===== src/rtl/score_keeper.sv =====
// Basketball scoreboard stage: conditions the point buttons, validates each
// add/subtract against the score range and keeps both teams' scores plus BCD digits.
//
// state  | meaning
// -------+-----------------------------------------------------------------
// IDLE   | waiting for a debounced press edge
// CHECK  | latched operation is tested against the selected team's score
// UPDATE | score written, point_event high for this cycle
// ALARM  | rejected operation, buzzer on for BUZZ_CYCLES cycles
module score_keeper #(
    parameter int DEBOUNCE_CYCLES = 500000,
    parameter int BUZZ_CYCLES     = 25000000,
    parameter int MAX_SCORE       = 99        // must stay <= 127
) (
    input  logic       clk,
    input  logic       reset_n,
    input  logic       btn_a,
    input  logic       btn_b,
    input  logic       btn_c,
    input  logic       sub_mode,
    input  logic       team_sel,
    output logic [6:0] score_t0,
    output logic [6:0] score_t1,
    output logic [3:0] tens_t0,
    output logic [3:0] units_t0,
    output logic [3:0] tens_t1,
    output logic [3:0] units_t1,
    output logic [1:0] point_value,
    output logic       point_event,
    output logic       buzzer,
    output logic       led
);

    localparam int DEB_W  = $clog2(DEBOUNCE_CYCLES + 1);
    localparam int BUZZ_W = $clog2(BUZZ_CYCLES + 1);
    localparam logic [DEB_W-1:0]  DEB_LAST  = DEB_W'(DEBOUNCE_CYCLES - 1);
    localparam logic [BUZZ_W-1:0] BUZZ_LAST = BUZZ_W'(BUZZ_CYCLES - 1);
    localparam logic [7:0]        MAX_8     = 8'(MAX_SCORE);

    typedef enum logic [1:0] {
        IDLE   = 2'd0,
        CHECK  = 2'd1,
        UPDATE = 2'd2,
        ALARM  = 2'd3
    } state_t;

    state_t state, state_nxt;

    logic [2:0]       btn_raw;
    logic [2:0]       btn_s1;
    logic [2:0]       btn_s2;
    logic [2:0]       level;
    logic [2:0]       level_q;
    logic [DEB_W-1:0] deb_cnt [3];
    logic [2:0]       press;
    logic             press_one;
    logic             press_multi;
    logic [1:0]       press_val;

    logic [1:0] sw_s1;
    logic [1:0] sw_s2;

    logic [1:0]        val_l;
    logic              team_l;
    logic              sub_l;
    logic [6:0]        score0;
    logic [6:0]        score1;
    logic [BUZZ_W-1:0] buzz_cnt;

    logic [6:0] s_sel;
    logic [7:0] sum8;
    logic       add_ok;
    logic       sub_ok;
    logic       legal;
    logic [6:0] new_score;
    logic       alarm_entry;

    assign btn_raw = {btn_c, btn_b, btn_a};

    // The counter only runs while the synchronised input disagrees with the
    // accepted level, so any return to the old value restarts the wait.
    always_ff @(posedge clk or negedge reset_n) begin
        if (!reset_n) begin
            btn_s1  <= '0;
            btn_s2  <= '0;
            level   <= '0;
            level_q <= '0;
            for (int i = 0; i < 3; i++) begin
                deb_cnt[i] <= '0;
            end
        end else begin
            btn_s1  <= btn_raw;
            btn_s2  <= btn_s1;
            level_q <= level;
            for (int i = 0; i < 3; i++) begin
                if (btn_s2[i] == level[i]) begin
                    deb_cnt[i] <= '0;
                end else if (deb_cnt[i] == DEB_LAST) begin
                    level[i]   <= btn_s2[i];
                    deb_cnt[i] <= '0;
                end else begin
                    deb_cnt[i] <= deb_cnt[i] + 1'b1;
                end
            end
        end
    end

    assign press       = level & ~level_q;
    assign press_one   = (press == 3'b001) || (press == 3'b010) || (press == 3'b100);
    assign press_multi = (press[0] & press[1]) | (press[0] & press[2]) | (press[1] & press[2]);

    always_comb begin
        press_val = 2'd0;
        case (press)
            3'b001:  press_val = 2'd1;
            3'b010:  press_val = 2'd2;
            3'b100:  press_val = 2'd3;
            default: press_val = 2'd0;
        endcase
    end

    // Switches are quasi-static: synchronised only, bit 1 = team, bit 0 = sub.
    always_ff @(posedge clk or negedge reset_n) begin
        if (!reset_n) begin
            sw_s1 <= '0;
            sw_s2 <= '0;
        end else begin
            sw_s1 <= {team_sel, sub_mode};
            sw_s2 <= sw_s1;
        end
    end

    assign s_sel     = team_l ? score1 : score0;
    assign sum8      = {1'b0, s_sel} + {6'b0, val_l};
    assign add_ok    = (sum8 <= MAX_8);
    assign sub_ok    = ({5'b0, val_l} <= s_sel);
    assign legal     = sub_l ? sub_ok : add_ok;
    assign new_score = sub_l ? (s_sel - {5'b0, val_l}) : sum8[6:0];

    always_ff @(posedge clk or negedge reset_n) begin
        if (!reset_n) begin
            state <= IDLE;
        end else begin
            state <= state_nxt;
        end
    end

    always_comb begin
        state_nxt = state;
        case (state)
            IDLE: begin
                if (press_multi) begin
                    state_nxt = ALARM;
                end else if (press_one) begin
                    state_nxt = CHECK;
                end
            end
            CHECK:   state_nxt = legal ? UPDATE : ALARM;
            UPDATE:  state_nxt = IDLE;
            ALARM:   state_nxt = (buzz_cnt == '0) ? IDLE : ALARM;
            default: state_nxt = IDLE;
        endcase
    end

    always_comb begin
        point_event = 1'b0;
        buzzer      = 1'b0;
        case (state)
            UPDATE:  point_event = 1'b1;
            ALARM:   buzzer      = 1'b1;
            default: ;
        endcase
    end

    assign alarm_entry = (state != ALARM) && (state_nxt == ALARM);

    // The score is written on the CHECK->UPDATE transition so the new value
    // is already visible in the cycle where point_event is high.
    always_ff @(posedge clk or negedge reset_n) begin
        if (!reset_n) begin
            val_l       <= '0;
            team_l      <= 1'b0;
            sub_l       <= 1'b0;
            score0      <= '0;
            score1      <= '0;
            point_value <= '0;
            led         <= 1'b0;
            buzz_cnt    <= '0;
        end else begin
            if (state == IDLE && press_one) begin
                val_l  <= press_val;
                team_l <= sw_s2[1];
                sub_l  <= sw_s2[0];
            end
            if (state == CHECK && legal) begin
                if (team_l) begin
                    score1 <= new_score;
                end else begin
                    score0 <= new_score;
                end
                point_value <= val_l;
                led         <= 1'b0;
            end
            if (alarm_entry) begin
                led      <= 1'b1;
                buzz_cnt <= BUZZ_LAST;
            end else if (state == ALARM && buzz_cnt != '0) begin
                buzz_cnt <= buzz_cnt - 1'b1;
            end
        end
    end

    assign score_t0 = score0;
    assign score_t1 = score1;
    assign tens_t0  = 4'(score0 / 7'd10);
    assign units_t0 = 4'(score0 % 7'd10);
    assign tens_t1  = 4'(score1 / 7'd10);
    assign units_t1 = 4'(score1 % 7'd10);

endmodule


===== config.mk =====
export PLATFORM = ihp-sg13g2
export DESIGN_NAME = score_keeper
export DESIGN_NICKNAME = d
export VERILOG_FILES = /design/src/rtl/score_keeper.sv
export SDC_FILE = /design/constraint.sdc
export NUM_CORES = 1
export LEC_CHECK = 0
export CAP_MARGIN = 20
export CORE_MARGIN = 24
export CORE_UTILIZATION = 40
export CTS_BUF_LIST = sg13g2_buf_8
export DETAILED_ROUTE_END_ITERATION = 7
export DONT_BUFFER_PORTS = 1
export PLACE_DENSITY_LB_ADDON = 0.05
export REMOVE_ABC_BUFFERS = 1
export SYNTH_ARGS = -nofsm -noshare
export SYNTH_HDL_FRONTEND = slang
export SYNTH_SLANG_ARGS = --single-unit

===== constraint.sdc =====
create_clock -name clk -period 3.6 [get_ports clk]
set_input_delay 0.72 -clock clk [delete_from_list [all_inputs] [get_ports clk]]
set_output_delay 0.72 -clock clk [all_outputs]
set_load 0.005 [all_outputs]

==> flow_summary.yaml, run 1 <==
status:
  status: "finished with violations"
  violations: "max-fanout violations"
route:
  top_layer_used: "Metal4"
  wl_metal4_um: 212
  avgRoutedWirePerCell_um: 25.0
  drtAntennaViolNets: 0
  wl_metal3_um: 8800
  via_per_inst: 6.39
  initialDrtViolationCount: 212
  vias: 5089
  drcViolationCount: 0
  drtPass1Iterations: 4
  wl_um: 19900
  wl_metal2_um: 10900
cts:
  cts_sinks: 121
  clkSlewWorstSetupHoldPaths_ns: 0.02
  cts_tree: "built"
  cts_setup_buffers: 0
  clk_latency_ns: 0.30
  clockBufferDepth: 3
  post_cts_resized: 0
  htreeDepth: 5
  cts_root_buffer: "buf_8"
  holdBufCountCts: 0
  cts-buffers-inserted: 49
worst_setup_path:
  slowest_delay_ns: 0.27
  crit_path_frequent_cell: "o21ai_1"
  arrival_ns: 1.51
  required_ns: 2.88
  crit_chain: "buf_1 -> nor2b_1 -> a22oi_1 -> o21ai_1 -> inv_1 -> o21ai_1 -> xor2_1"
  worst_setup_path_end_kind: "output port"
  r2r_slack_ns: 1.41
  slowest_stage: "nor2b_1"
  r2r_cells: 10
  crit_type: "flop to output port"
  worstPathMaxFanout: 8
  cp-start-kind: "flop"
placed_design:
  dp.cells: 741
  dpl.hpwl_um: 13900
  io_buffers: 0
  place.gp.congestion: 0.488
die:
  chipWidth_um: 223
  die_h_um: 223
  rows: 45
  io_pins: 42
  initial_utilization_pct: 41.2
  fp.coreArea_sq_um: 29700
  nWellTaps: 0
  die_area_sq_um: 49700
layout:
  final_cell_count_no_fill: 797
  final_cell_mix: "dfrbpq_1 (121), nor2_1 (112), nand2_1 (63)"
  drive_above_1_share_pct: 6.78
  area.growth.synth_to_final_pct: 8.02
  antenna_cells: 0
  fin_nets: 799
  final_common_cell: "dfrbpq_1"
timing:
  drv_fanout: 1
  period_share_pct: 62.0
  maxSlewViolCount: 0
  max_freq_mhz: 448
  worst_pin_slew_ns: 0.380
  timing.hold.ws_ns: 0.192
  tns_ns: 0
  setup-violations-final: 0
  slew_headroom_pct: 84.9
  finalHoldViolCount: 0
  skew_ns: 0.00670
  period_needed_ns: 2.23
  rsz0062_at_grt: "false"
min_path:
  hp-class: "flop to flop"
  min_path_cells: 0
flow_run:
  cap_violations: 0
global_routing:
  grt_max_degree: 122
  grt-ovfl-total: 0
  grt_pass1_wl_um: 32600
  antenna_found_initial: 0
  grt.total_usage_pct: 5.53
  grt_pass1_vias: 5368
synth:
  yosys_register_bits: 121
  netlist_instances: 762
  ys_types: 31
  yosysWarnings: 1
  seq_area_frac_synth_pct: 48.5
  syn-cell-area_sq_um: 12200
  syn_area_per_cell_sq_um: 16.1
power_and_ir_drop:
  p_per_area_nw_per_um2: 251
  ir_drop_mv: 2.74
  power_leakage_nw: 1100
[worst paths after layout]
check | to | from
min | btn_s2[0] | btn_s1[0]
max reg2reg | buzz_cnt[6] | team_l
min reg2reg | btn_s2[0] | btn_s1[0]
max in group asynchronous | score_t0[0] | reset_n
min in group asynchronous | deb_cnt[2] | reset_n
max | units_t1[1] | score_t1[5]
[worst max-delay path: cells and delay by family (launching register included)]
| family | cells | cell delay, ns |
|---|---|---|
| buffers and inverters | 2 | 0.22 |
| flip-flops | 1 | 0.20 |
| AND/OR/NAND/NOR | 1 | 0.27 |
| AO/OA/AOI/OAI | 3 | 0.34 |
| XOR/XNOR | 1 | 0.18 |
[sequential cells by signal, indices dropped and copies added (netlist names), 2 cells and up]
signal,cells
sw_s2,2
level_q,3
btn_s1,3
point_value,2
deb_cnt,57
btn_s2,3
score_t0,7
score_t1,7
state,2
val_l,2
level,3
buzz_cnt,25
sw_s1,2
[power breakdown]
part	switching, mW	internal (mW)	total [mW]
logic	0.00827	0.00578	0.0141
registers	0.00667	1.83	1.84
clock network	0.458	0.998	1.46
[per-layer routing]
| metal | vias to the layer above | global-route usage [%] |
|---|---|---|
| Metal3 | 39 | 8.91 |
| Metal4 | 0 | 0.0716 |
| Metal1 | 2724 | - |
| Metal5 | - | 0 |
| Metal2 | 2326 | 13.6 |
[metrics by stage]
step | utilization [%] | cell area, sq um | power, mW | worst slack, ns
floorplan | - | 11800 | 1.86 | 1.69
global placement | 40.5 | 12000 | 1.87 | 1.54
detailed placement | 40.5 | 12000 | 1.87 | 1.42
CTS | 44.5 | 13200 | 3.33 | 1.34
global route | 44.5 | 13200 | 3.41 | 1.19
finish | 44.5 | 13200 | 3.31 | 1.37
[logic make-up after synthesis]
family,Yosys count,share of synthesized area [%]
AO/OA/AOI/OAI,122,10.0
XOR/XNOR,76,9.02
AND/OR/NAND/NOR,330,23.4
buffers and inverters,87,5.18
flip-flops,121,48.5
multiplexers,26,3.86
[synthesized netlist by cell type]
cell type / instances / area share, %
and4_1: 5 / 0.59
and2_1: 9 / 0.67
nor2_1: 112 / 6.6
buf_8: 1 / 0.19
a21oi_1: 27 / 2.0
or4_1: 3 / 0.36
mux2_1: 26 / 3.9
buf_2: 8 / 0.59
inv_1: 32 / 1.4
nand2b_1: 18 / 1.3
a221oi_1: 6 / 0.71
a22oi_1: 22 / 2.0
o21ai_1: 53 / 3.9
or2_1: 13 / 0.96
nand3b_1: 8 / 0.83
xnor2_1: 45 / 5.3
nor3_2: 1 / 0.13
nor2b_1: 18 / 1.3
nor4_1: 16 / 1.4
a21o_1: 14 / 1.5
nor3_1: 17 / 1.3
buf_1: 42 / 2.5
dfrbpq_1: 121 / 48
nand2_1: 63 / 3.7
buf_4: 4 / 0.47
or3_1: 6 / 0.62
nand3_1: 25 / 1.9
xor2_1: 31 / 3.7
nor4_2: 3 / 0.53
nand4_1: 12 / 1.1
nand2_2: 1 / 0.089
[final cells by class]
class	instances	area, sq um
fill	1794	16500
sequential	121	5930
multi-input combinational	554	5670
clock buffer	49	1160
timing repair buffer	34	247
inverter	32	174
clock inverter	7	38.1
Note: power is estimated with default switching activity, not from simulation.
==> run 2: changes to the inputs <==
==> constraint.sdc (replaced) <==
create_clock -name clk -period 2.16 [get_ports clk]
set_input_delay 0.432 -clock clk [delete_from_list [all_inputs] [get_ports clk]]
set_output_delay 0.432 -clock clk [all_outputs]
set_load 0.005 [all_outputs]
==> run 2 against run 1 <==
Against the previous run: the flow still finishes with violations (max-fanout violations); clock skew down 0.00074 ns; flip-flop and latch count is the same; final cell count increased by 0.75%; clock-buffer cell count is the same; die area unchanged; register-to-register slack worse by 1.0 ns; total power is 67% higher; global-route usage about the same; first-iteration DRC count is 16% lower; sequential power rose by 67%; routed wire length about the same; worst setup slack worse by 1.1 ns; critical endpoint is now units_t0[1]; largest cell class unchanged.
==> flow_summary.yaml, run 2 (synthesis gave the netlist of run 1 again) <==
status:
  status: "finished with violations"
  violations: "max-fanout violations"
flow_run:
  cap_violations: 0
worst_setup_path:
  path_buf_inv: 2
  worst_setup_path_end_kind: "output port"
  crit_type: "flop to output port"
  arrival_ns: 1.50
  crit_family: "compound AO/OA/AOI/OAI gates"
  slowest_delay_ns: 0.25
  crit_chain: "buf_1 -> nor2b_1 -> a22oi_1 -> o21ai_1 -> inv_1 -> o21ai_1 -> xor2_1"
  cp-start-kind: "flop"
  worstPathMaxFanout: 6
  slowest_stage: "dfrbpq_1"
  crit_path_frequent_cell: "o21ai_1"
  required_ns: 1.73
timing:
  period_share_pct: 89.6
  maxSlewViolCount: 0
  worst_pin_slew_ns: 0.278
  drv_fanout: 1
  rsz0062_at_grt: "false"
  setup-violations-final: 0
  skew_ns: 0.00596
  worst_slack_ns: 0.224
  finalHoldViolCount: 0
  period_needed_ns: 1.94
  max_freq_mhz: 517
  slew_headroom_pct: 88.9
  tns_ns: 0
  timing.hold.ws_ns: 0.158
route:
  via_per_inst: 6.47
  wl_metal3_um: 9180
  wl_metal4_um: 266
  wl_metal2_um: 10400
  drcViolationCount: 0
  vias: 5198
  wl_um: 19900
  drtAntennaViolNets: 0
  initialDrtViolationCount: 178
  drtPass1Iterations: 4
  avgRoutedWirePerCell_um: 24.8
die:
  die_h_um: 223
  rows: 45
  initial_utilization_pct: 41.2
  io_pins: 42
  nWellTaps: 0
  die_area_sq_um: 49700
  chipWidth_um: 223
  fp.coreArea_sq_um: 29700
power_and_ir_drop:
  pwr-share-clk_pct: 44.1
  power_leakage_nw: 1100
  netSwitchingPower_mw: 0.799
  seqPwrFrac_pct: 55.4
  combPwrFrac_pct: 0.4
  cellInternalPower_mw: 4.73
  p_per_area_nw_per_um2: 417
  swShare_pct: 14.5
  ir_drop_mv: 5.67
placed_design:
  io_buffers: 0
  place.gp.congestion: 0.492
  dp.cells: 747
  dpl.hpwl_um: 13700
  pre_cts_slack_ns: 0.413
cts:
  holdBufCountCts: 0
  clkSlewWorstSetupHoldPaths_ns: 0.03
  cts_sinks: 121
  cts-buffers-inserted: 49
  cts_root_buffer: "buf_8"
  htreeDepth: 5
  clk_latency_ns: 0.30
  clockBufferDepth: 3
  cts_tree: "built"
  cts_setup_buffers: 0
  post_cts_resized: 0
layout:
  final_cell_count_no_fill: 803
  area.growth.synth_to_final_pct: 8.38
  final_cell_mix: "dfrbpq_1 (121), nor2_1 (112), nand2_1 (63)"
  antenna_cells: 0
  final_util_pct: 44.6
  fin_nets: 805
  regMostFlops: "deb_cnt"
  drive_above_1_share_pct: 6.72
  top_regs: "deb_cnt (57), buzz_cnt (25)"
  final_common_cell: "dfrbpq_1"
  largest_reg_flops: 57
global_routing:
  grt.total_usage_pct: 5.50
  grt_max_degree: 122
  metal3_usage_pct: 8.98
  grt_pass1_vias: 5389
  grt-ovfl-total: 0
  antenna_found_initial: 0
  grt_use_metal2_pct: 13.5
  grt_pass1_wl_um: 32500
  busiest_layer: "Metal2"
  grtUsagemetal4_pct: 0
min_path:
  hp-class: "input pin to flop"
-- run 2: stage by stage --
step / instance area (sq um) / power, mW
3_3_place_gp: 12100 / 3.11
4_1_cts: 13300 / 5.57
5_1_grt: 13300 / 5.69
3_5_place_dp: 12100 / 3.11
6_report: 13300 / 5.53
2_1_floorplan: 11800 / 3.10
-- run 2: final timing paths --
| kind | from | endpoint | slack (ns) | cells after the start |
|---|---|---|---|---|
| min in group asynchronous | reset_n | deb_cnt[2] | 0.24 | 0 |
| worst max-delay path | score_t0[5] | units_t0[1] | 0.22 | 7 |
| worst min-delay path | btn_c | btn_s1[2] | 0.16 | 0 |
| worst min register to register | btn_s1[0] | btn_s2[0] | 0.19 | 0 |
| max in group asynchronous | reset_n | score_t1[3] | 1.85 | 0 |
| worst max register to register | team_l | buzz_cnt[6] | 0.41 | 9 |
-- run 2: power by group through the flow --
| stage | registers, mW | logic, mW | clock network, mW |
|---|---|---|---|
| after global routing | 3.06 | 0.0279 | 2.60 |
| after CTS | 3.06 | 0.0249 | 2.49 |
| after detailed placement | 3.09 | 0.0246 | 0 |
| after floorplan | 3.09 | 0.0180 | 0 |
| final | 3.07 | 0.0241 | 2.44 |
| after global placement | 3.09 | 0.0240 | 0 |
-- run 2: area by class of cell --
| cell class | count | area [sq um] |
|---|---|---|
| clock inverters | 7 | 38.1 |
| inverters | 32 | 174 |
| multi-input cells | 554 | 5670 |
| flip-flops and latches | 121 | 5930 |
| repair buffers | 40 | 290 |
| fillers | 1769 | 16500 |
| clock buffers | 49 | 1160 |
-- run 2: metal layers --
layer | vias up | part of all wire [%]
Metal1 | 2735 | -
Metal2 | 2412 | 52
Metal3 | 51 | 46
Metal4 | 0 | 1.3
Metal5 | - | 0
